### src/rtl/mem_stage_sram_ctrl_if.sv
// Pipeline-side bundle of the memory stage SRAM controller.
// master = EXE/MEM pipeline side, slave = controller.
interface mem_stage_sram_ctrl_if;
  logic        MEM_R_EN;
  logic        MEM_W_EN;
  logic [31:0] ALU_Res;
  logic [31:0] Val_Rm;
  logic [31:0] readData;
  logic        ready;

  modport master (
    output MEM_R_EN,
    output MEM_W_EN,
    output ALU_Res,
    output Val_Rm,
    input  readData,
    input  ready
  );

  modport slave (
    input  MEM_R_EN,
    input  MEM_W_EN,
    input  ALU_Res,
    input  Val_Rm,
    output readData,
    output ready
  );
endinterface

### src/rtl/mem_stage_sram_ctrl.sv
// Memory stage: 32-bit LDR/STR as two 16-bit async SRAM accesses.
// Optional MEM_LAST_READ_BUF_EN adds a one-entry last-read buffer.
module mem_stage_sram_ctrl #(
  parameter int ADDR_W      = 18,
  parameter int WAIT_CYCLES = 2,
  parameter int BASE_ADDR   = 1024
) (
  input  logic                  clk,
  input  logic                  rst,
  mem_stage_sram_ctrl_if.slave  bus,
  output logic [ADDR_W-1:0]     SRAM_ADDR,
  output logic [15:0]           SRAM_DQ_OUT,
  input  logic [15:0]           SRAM_DQ_IN,
  output logic                  SRAM_DQ_OE,
  output logic                  SRAM_WE_N
);

  typedef enum logic [1:0] {
    S_IDLE,
    S_LO,
    S_HI,
    S_DONE
  } state_t;

  localparam logic [31:0] LP_BASE = 32'(BASE_ADDR);
  localparam logic [3:0]  LP_LAST = 4'(WAIT_CYCLES - 1);

  state_t             r_state;
  logic [3:0]         r_cnt;
  logic [31:0]        r_read_data;

  logic               w_req;
  logic               w_wr;
  logic               w_rd;
  logic               w_last;
  logic               w_hit;
  logic [31:0]        w_off;
  logic [ADDR_W-2:0]  w_waddr;
  logic               w_unused;

  assign w_req    = bus.MEM_R_EN | bus.MEM_W_EN;
  assign w_wr     = bus.MEM_W_EN;
  assign w_rd     = bus.MEM_R_EN & ~bus.MEM_W_EN;
  assign w_last   = (r_cnt == LP_LAST);
  assign w_off    = bus.ALU_Res - LP_BASE;
  assign w_waddr  = w_off[ADDR_W:2];
  assign w_unused = &{1'b0, w_off[31:ADDR_W+1], w_off[1:0]};

`ifdef MEM_LAST_READ_BUF_EN
  logic               r_buf_v;
  logic [ADDR_W-2:0]  r_buf_addr;
  logic [31:0]        r_buf_data;

  assign w_hit = (r_state == S_IDLE) & w_rd & r_buf_v &
                 (r_buf_addr == w_waddr);
`else
  assign w_hit = 1'b0;
`endif

  assign bus.ready    = ((r_state == S_IDLE) & (~w_req | w_hit)) |
                        (r_state == S_DONE);
  assign bus.readData = r_read_data;

  // SRAM pins decode from the current half being accessed
  always_comb begin
    SRAM_ADDR   = '0;
    SRAM_DQ_OUT = '0;
    SRAM_DQ_OE  = 1'b0;
    SRAM_WE_N   = 1'b1;
    unique case (1'b1)
      (r_state == S_LO): begin
        SRAM_ADDR = {w_waddr, 1'b0};
        if (w_wr) begin
          SRAM_DQ_OUT = bus.Val_Rm[15:0];
          SRAM_DQ_OE  = 1'b1;
          SRAM_WE_N   = 1'b0;
        end
      end
      (r_state == S_HI): begin
        SRAM_ADDR = {w_waddr, 1'b1};
        if (w_wr) begin
          SRAM_DQ_OUT = bus.Val_Rm[31:16];
          SRAM_DQ_OE  = 1'b1;
          SRAM_WE_N   = 1'b0;
        end
      end
      default: ;
    endcase
  end

  // Access FSM: wait counter per half, load data capture, buffer upkeep
  always_ff @(posedge clk or negedge rst) begin
    if (!rst) begin
      r_state     <= S_IDLE;
      r_cnt       <= '0;
      r_read_data <= '0;
`ifdef MEM_LAST_READ_BUF_EN
      r_buf_v     <= 1'b0;
      r_buf_addr  <= '0;
      r_buf_data  <= '0;
`endif
    end else begin
      unique case (r_state)
        S_IDLE: begin
          if (w_req && !w_hit) begin
            r_state <= S_LO;
            r_cnt   <= '0;
          end
`ifdef MEM_LAST_READ_BUF_EN
          if (w_hit)
            r_read_data <= r_buf_data;
`endif
        end
        S_LO: begin
          if (w_last) begin
            r_state <= S_HI;
            r_cnt   <= '0;
            if (w_rd)
              r_read_data[15:0] <= SRAM_DQ_IN;
          end else begin
            r_cnt <= r_cnt + 4'd1;
          end
        end
        S_HI: begin
          if (w_last) begin
            r_state <= S_DONE;
            r_cnt   <= '0;
            if (w_rd)
              r_read_data[31:16] <= SRAM_DQ_IN;
`ifdef MEM_LAST_READ_BUF_EN
            if (w_rd) begin
              r_buf_v    <= 1'b1;
              r_buf_addr <= w_waddr;
              r_buf_data <= {SRAM_DQ_IN, r_read_data[15:0]};
            end else if (r_buf_addr == w_waddr) begin
              r_buf_data <= bus.Val_Rm;
            end
`endif
          end else begin
            r_cnt <= r_cnt + 4'd1;
          end
        end
        S_DONE: r_state <= S_IDLE;
        default: r_state <= S_IDLE;
      endcase
    end
  end

endmodule

### src/flat_wrapper.sv
// flat-port wrapper written by rule: the top's interface ports become plain ports
module mem_stage_sram_ctrl_flat 
#(
  parameter int ADDR_W      = 18,
  parameter int WAIT_CYCLES = 2,
  parameter int BASE_ADDR   = 1024
)
  (clk, rst, SRAM_ADDR, SRAM_DQ_OUT, SRAM_DQ_IN, SRAM_DQ_OE, SRAM_WE_N, bus_MEM_R_EN, bus_MEM_W_EN, bus_ALU_Res, bus_Val_Rm, bus_readData, bus_ready);
  mem_stage_sram_ctrl_if bus_i ();
  input  logic clk;
  input  logic rst;
  output logic [ADDR_W-1:0] SRAM_ADDR;
  output logic [15:0] SRAM_DQ_OUT;
  input  logic [15:0] SRAM_DQ_IN;
  output logic SRAM_DQ_OE;
  output logic SRAM_WE_N;
  input wire logic [$bits(bus_i.MEM_R_EN)-1:0] bus_MEM_R_EN;
  input wire logic [$bits(bus_i.MEM_W_EN)-1:0] bus_MEM_W_EN;
  input wire logic [$bits(bus_i.ALU_Res)-1:0] bus_ALU_Res;
  input wire logic [$bits(bus_i.Val_Rm)-1:0] bus_Val_Rm;
  output wire logic [$bits(bus_i.readData)-1:0] bus_readData;
  output wire logic [$bits(bus_i.ready)-1:0] bus_ready;
  assign bus_i.MEM_R_EN = bus_MEM_R_EN;
  assign bus_i.MEM_W_EN = bus_MEM_W_EN;
  assign bus_i.ALU_Res = bus_ALU_Res;
  assign bus_i.Val_Rm = bus_Val_Rm;
  assign bus_readData = bus_i.readData;
  assign bus_ready = bus_i.ready;
  mem_stage_sram_ctrl #(.ADDR_W(ADDR_W), .WAIT_CYCLES(WAIT_CYCLES), .BASE_ADDR(BASE_ADDR)) u_core (.clk(clk), .rst(rst), .bus(bus_i), .SRAM_ADDR(SRAM_ADDR), .SRAM_DQ_OUT(SRAM_DQ_OUT), .SRAM_DQ_IN(SRAM_DQ_IN), .SRAM_DQ_OE(SRAM_DQ_OE), .SRAM_WE_N(SRAM_WE_N));
endmodule
### config.mk
export PLATFORM = asap7
export DESIGN_NAME = mem_stage_sram_ctrl_flat
export DESIGN_NICKNAME = d
export VERILOG_FILES = /design/src/rtl/mem_stage_sram_ctrl_if.sv /design/src/rtl/mem_stage_sram_ctrl.sv /design/src/flat_wrapper.sv
export SDC_FILE = /design/constraint.sdc
export NUM_CORES = 1
export LEC_CHECK = 0
export ABC_CLOCK_PERIOD_IN_PS = 430
export BUFFER_PORTS_ARGS = -buffer_cell BUFx4_ASAP7_75t_R
export CAP_MARGIN = 20
export CORE_ASPECT_RATIO = 0.7
export CORE_UTILIZATION = 46
export CORNER = WC
export CTS_CLUSTER_SIZE = 10
export DETAILED_ROUTE_END_ITERATION = 6
export PLACE_DENSITY = 0.82
export RECOVER_POWER = 50
export SLEW_MARGIN = 5
export SYNTH_ARGS = -nofsm -noshare
export SYNTH_HDL_FRONTEND = slang
export SYNTH_SLANG_ARGS = --single-unit
### constraint.sdc
# times in ps, capacitances in fF
create_clock -name clk -period 430 [get_ports clk]
set_clock_uncertainty 10 [all_clocks]
set_input_delay 21.5 -clock clk [delete_from_list [all_inputs] [get_ports clk]]
set_output_delay 21.5 -clock clk [all_outputs]
set_load 2 [all_outputs]
==> results.cfg, run 1 <==
[clock_network]
clock_path_buffers = 2
cts_buffers = 5
clk_latency_ps = 82
cts.clk_slew.worst_paths_ps = 60
cts_tree = built
cts-root-buf = BUFx2
htreeDepth = 2
clock_sinks = 38

[setup_path]
worstPathRequired_ps = 399
path_buf_inv = 3
crit_arrival_ps = 395
crit_start = u_core.r_state[1]$_DFFE_PN0P_
end_kind = primary output
slowest_delay_ps = 118
critical_path.max_fanout = 6
path_depth = 6
critPathKind = flip-flop to primary output
cp_common_cell = BUFx6f
crit_family = flip-flops
crit_slowest_cell = DFFASRHQNx1
critPathLaunchType = flip-flop
cp_cell_sequence = BUFx6f, NOR2x2, BUFx6f, AO22x1, AND2x2, BUFx6f
r2r-start = u_core.r_state[1]$_DFFE_PN0P_
worst-r2r-cell-count = 5

[logic_synthesis]
ys_top_cells_by_area = DFFASRHQNx1 (42%), AO21x2 (8.7%), AND2x2 (8.5%)
yosys_warnings = 1
postSynthCellCount = 255
synth.distinct_cells = 28
synth_area_leader_cell = DFFASRHQNx1
seq_area_frac_synth = 0.423
synth_area_um2 = 34.1
synth-seq-cells = 38
syn_avg_cell_area_um2 = 0.134
synth_top_area_frac = 0.423

[pwr]
p_leak_nw = 740
p_per_area_nw_per_um2 = 10400
vdd_drop_max_v = 0.00427

[timing]
slew_headroom = 0.199
finalHoldViolCount = 0
setup_ws_ps = 3.23
finalCritPeriodShare = 0.992
setup_violations = 0
min_period_ps = 427
finalHoldWorstSlack_ps = 7.09
slew_violations = 0
timing.setup.tns_ps = 0
fmax_mhz = 2340
tightest_slew_ps = 256
rsz0062_at_grt = true

[die]
dieArea_um2 = 113
die_h_um = 9.20
start_util = 0.475
io_pins = 153
die_w_um = 12.3
fp-row-count = 26
coreArea_um2 = 71.6

[grt]
grt_max_degree = 39
grt_usage = 0.0971
grt_overflow_total = 0
grt_pass1_wl_um = 1420
grt_pass1_vias = 2958

[place]
gp_congestion = 0.543
dp_slack_ps = 43.4
portBuffers = 137
place_inst = 474
dp_hpwl_um = 671
placed_area_um2 = 50.4

[cells_and_area]
synthToLayoutAreaGrowth_pct = 62.8
diodes = 0
fin_cells = 515
ff_latch_area_um2 = 14.4
nets = 546
final_cell_area_um2 = 55.4
n_fill_cell = 369
multi_input_area_um2 = 16.6
drive_gt1_frac = 0.603

[job]
maxCapViolCount = 0

[drt]
wl_m4_um = 114
drt_iter0_drc = 61
via_per_inst = 6.22
vias = 3205
wl_um = 929
drt-m2-wl_um = 333
wl_m3_um = 420
firstDrtPassIters = 2
ant_nets = 0
wire_per_inst_um = 1.80
drc = 0

[worst_hold_path]
hold_start = SRAM_DQ_IN[6]
holdPathStages = 4
holdCritPathClass = input port to flip-flop

[outcome]
status = complete, no violations
cells by family (layout without fill, tap and decap cells):
logic type | count (synthesis) | after routing | share of synthesized area
other cells | 1 | 38 | 0.00128
flops | 38 | 38 | 0.423
compound gates | 63 | 63 | 0.198
xor+xnor | 7 | 9 | 0.0338
simple gates | 87 | 87 | 0.239
buf+inv | 59 | 228 | 0.104
cell type report:
| class | count | area share |
|---|---|---|
| repair buffers | 178 | 0.336 |
| multi-input cells | 159 | 0.300 |
| flip-flops and latches | 38 | 0.260 |
| inverters | 42 | 0.0339 |
| tie cells | 38 | 0.0300 |
| well taps | 52 | 0.0274 |
| clock buffers | 6 | 0.00973 |
| clock inverters | 2 | 0.00263 |
routing by layer:
metal  vias up  share of wire  global-route usage
M3         262           0.45               0.176
M5           0          0.065              0.0395
M4          89           0.12              0.0451
M1        1207              -                   -
M2        1647           0.36               0.219
M6           0              0                   0
M7           -              0                   0
Yosys cell counts:
cell and count:
AND2x2 33, AND2x4 1, AND3x1 33, AND4x1 2, AND5x2 1, AO21x1 11, AO21x2 29, AO22x1 16
BUFx2 10, BUFx3 1, BUFx6f 6, DFFASRHQNx1 38, INVx1 40, INVx2 2, NAND2x1 4, NAND2x2 2
NOR2x1 4, NOR3x1 1, OA211x2 1, OA21x2 6, OR2x2 1, OR3x1 2, OR4x1 2, OR5x1 1
TIEHIx1 1, XNOR2x1 2, XNOR2x2 3, XOR2x2 2
state kept, by name (all words and copies together) (netlist names):
signal and count:
u_core.bus.readData 32, u_core.r_state 2, u_core.r_cnt 4
cell usage in the layout, fill, tap and decap left out, types with 2 or more instances in the layout:
cell type / instances
AND4x1: 2
NOR2x1: 3
INVx1: 39
BUFx12f: 2
BUFx4f: 13
BUFx3: 3
XNOR2x2: 3
NAND2x2: 2
XOR2x2: 3
OR4x1: 2
AND2x2: 32
BUFx6f: 21
AO22x2: 8
OA21x2: 6
AO21x2: 30
DFFASRHQNx1: 38
BUFx2: 36
INVx2: 3
INVx3: 2
NAND2x1: 4
BUFx4: 108
XNOR2x1: 2
AND3x1: 33
AO21x1: 10
OR3x1: 2
TIEHIx1: 38
AND2x4: 2
AO22x1: 8
per-stage QoR:
step / total power [mW] / util
final: 0.574 / 0.774
after global placement: 0.471 / 0.703
after detailed placement: 0.474 / 0.703
after CTS: 0.547 / 0.754
after global routing: 0.593 / 0.774
after floorplan: 0.343 / -
power breakdown:
group | switching (mW) | internal, mW
clock | 0.0286 | 0.0171
sequential | 0.0111 | 0.120
combinational | 0.168 | 0.229
total | 0.208 | 0.366
worst paths after layout:
kind	to	slack (ps)
setup reg to reg	u_core.bus.readData[17]$_DFFE_PN0P_	32
hold / removal	u_core.bus.readData[6]$_DFFE_PN0P_	7
max in group asynchronous	u_core.bus.readData[0]$_DFFE_PN0P_	322
min in group asynchronous	u_core.bus.readData[26]$_DFFE_PN0P_	21
setup / recovery	SRAM_DQ_OUT[3]	3
hold reg to reg	u_core.bus.readData[13]$_DFFE_PN0P_	93
worst reg2reg max path: cells and delay by family, from the launching register on:
kind	cells	stage delay [ps]
and+or+nand+nor	2	96
buffers and inverters	2	103
AOI/OAI and AO/OA	1	53
DFF	1	111
timing repair:
| action | 4_1_cts | 5_1_grt |
|---|---|---|
| resized for setup | 38 | 33 |
| pin swaps | 10 | 21 |
| hold endpoints to repair | 70 | 0 |
| endpoints found under the setup margin | 35 | 36 |
| setup buffers | 5 | 4 |
| hold buffers | 19 | 0 |
| gates cloned | 3 | 2 |
Power figures use the tool's default switching activity.
==> run 2: changes to the inputs <==
--- a/config.mk
+++ b/config.mk
@@ -13,7 +13,7 @@
 export CORNER = WC
 export CTS_CLUSTER_SIZE = 10
 export DETAILED_ROUTE_END_ITERATION = 6
-export PLACE_DENSITY = 0.82
+export PLACE_DENSITY = 0.9
 export RECOVER_POWER = 50
 export SLEW_MARGIN = 5
 export SYNTH_ARGS = -nofsm -noshare
==> results.cfg, run 2 (synthesis gave the netlist of run 1 again) <==
[pwr]
p_per_area_nw_per_um2 = 10500
p_leak_nw = 766
vdd_drop_max_v = 0.00422

[clock_network]
cts-root-buf = BUFx2
cts_tree = built
clock_sinks = 38
htreeDepth = 2
cts.clk_slew.worst_paths_ps = 62
clk_latency_ps = 82
clock_path_buffers = 2
cts_buffers = 5

[outcome]
status = complete, no violations

[setup_path]
timing.rr.end = u_core.bus.readData[1]$_DFFE_PN0P_
worstPathRequired_ps = 399
crit_start = u_core.r_state[0]$_DFFE_PN0P_
critPathKind = flip-flop to primary output
end_kind = primary output
r2r-start = u_core.r_state[1]$_DFFE_PN0P_
worst-r2r-cell-count = 7
critPathLaunchType = flip-flop
crit_arrival_ps = 398
regToRegSetupSlack_ps = 12
critical_path.max_fanout = 7

[cells_and_area]
n_fill_cell = 328
mostFrequentLayoutCell = BUFx4
fin_cells = 521
largest_reg_flops = 32
drive_gt1_frac = 0.620
final_cell_mix = BUFx4 (111), BUFx2 (40), INVx1 (39), DFFASRHQNx1 (38), TIEHIx1 (38)
utilization = 0.788
diodes = 0
final_cell_area_um2 = 56.4
nets = 552
synthToLayoutAreaGrowth_pct = 65.7

[timing]
setup_violations = 0
rsz0062_at_grt = true
slew_violations = 0
finalHoldViolCount = 0
min_period_ps = 430
finalCritPeriodShare = 1.00
tightest_slew_ps = 253
fmax_mhz = 2330
slew_headroom = 0.209

[drt]
drt_iter0_drc = 47
highest_layer = M5
drc = 0
ant_nets = 0
vias = 3281
wire_per_inst_um = 2.00
wl_m3_um = 509
drt-m2-wl_um = 335
wl_m4_um = 136
via_per_inst = 6.30
wl_um = 1040
firstDrtPassIters = 2

[grt]
grt_pass1_vias = 3070
grt_usage = 0.103
grt_pass1_wl_um = 1500
grt_overflow_total = 0
grt_max_degree = 39

[die]
io_pins = 153
die_h_um = 9.20
coreArea_um2 = 71.6
fp-row-count = 26
start_util = 0.475
dieArea_um2 = 113
die_w_um = 12.3

[place]
dp_hpwl_um = 678
place_inst = 467
portBuffers = 137
gp_congestion = 0.553
placed_area_um2 = 49.8

[worst_hold_path]
min_to = u_core.bus.readData[5]$_DFFE_PN0P_
hold_start = SRAM_DQ_IN[5]
holdCritPathClass = input port to flip-flop
holdPathStages = 4

[job]
maxCapViolCount = 0
[run 2: cell types whose count changed in the layout (fill, tap and decap cells not counted), sizes merged]
| cell | delta |
|---|---|
| AND2 | +2 |
| BUF | +3 |
| INV | +1 |
[run 2: final cells by class]
cell class | instances | area, µm² | area share
repair buffers | 182 | 18.9 | 0.335
multi-input cells | 161 | 17.4 | 0.309
flip-flops and latches | 38 | 14.4 | 0.255
inverters | 42 | 1.88 | 0.0333
tie cells | 38 | 1.66 | 0.0294
well taps | 52 | 1.52 | 0.0269
clock buffers | 5 | 0.365 | 0.00646
clock inverters | 3 | 0.248 | 0.00439
[run 2: power by group]
part | total (mW) | switching [mW] | leakage, nW | internal [mW]
clock network | 0.0420 | 0.0297 | 8.60 | 0.0123
logic | 0.422 | 0.179 | 674 | 0.242
registers | 0.132 | 0.0116 | 83.4 | 0.120
[run 2: layer usage]
metal | vias up | global-route usage
M5 | 0 | 0.0424
M3 | 316 | 0.199
M6 | 0 | 0
M2 | 1658 | 0.222
M1 | 1221 | -
M4 | 86 | 0.0426
M7 | - | 0
[run 2: how the worst max path moves through the flow]
stage	endpoint
floorplan	u_core.bus.readData[16]$_DFFE_PN0P_
global placement	u_core.bus.readData[12]$_DFFE_PN0P_
detailed placement	u_core.bus.readData[7]$_DFFE_PN0P_
CTS	SRAM_DQ_OUT[9]
global route	SRAM_DQ_OUT[4]
finish	SRAM_DQ_OUT[4]
[run 2: metrics by stage]
step	setup TNS [ps]	hold slack, ps	setup WS (ps)	power [mW]
final	0	7.55	0.184	0.595
after detailed placement	0	47.5	20.8	0.471
after global placement	0	47.0	25.0	0.466
after floorplan	0	-16.7	56.3	0.343
after global routing	-179	2.45	-13.0	0.615
after CTS	0	8.34	0.855	0.548
[run 2: timing repair]
action,CTS,global route
setup buffers,11,10
hold endpoints to repair,70,0
cloned,4,2
pin swaps,7,20
endpoints found under the setup margin,35,59
gates resized for setup,11,71
hold buffers,19,0
[run 2: critical path: stages (launching register included)]
cell	delay, ps
DFFASRHQNx1	112
INVx2	30
NOR2x2	34
BUFx6f	39
AO22x1	41
AND2x2	32
BUFx6f	27
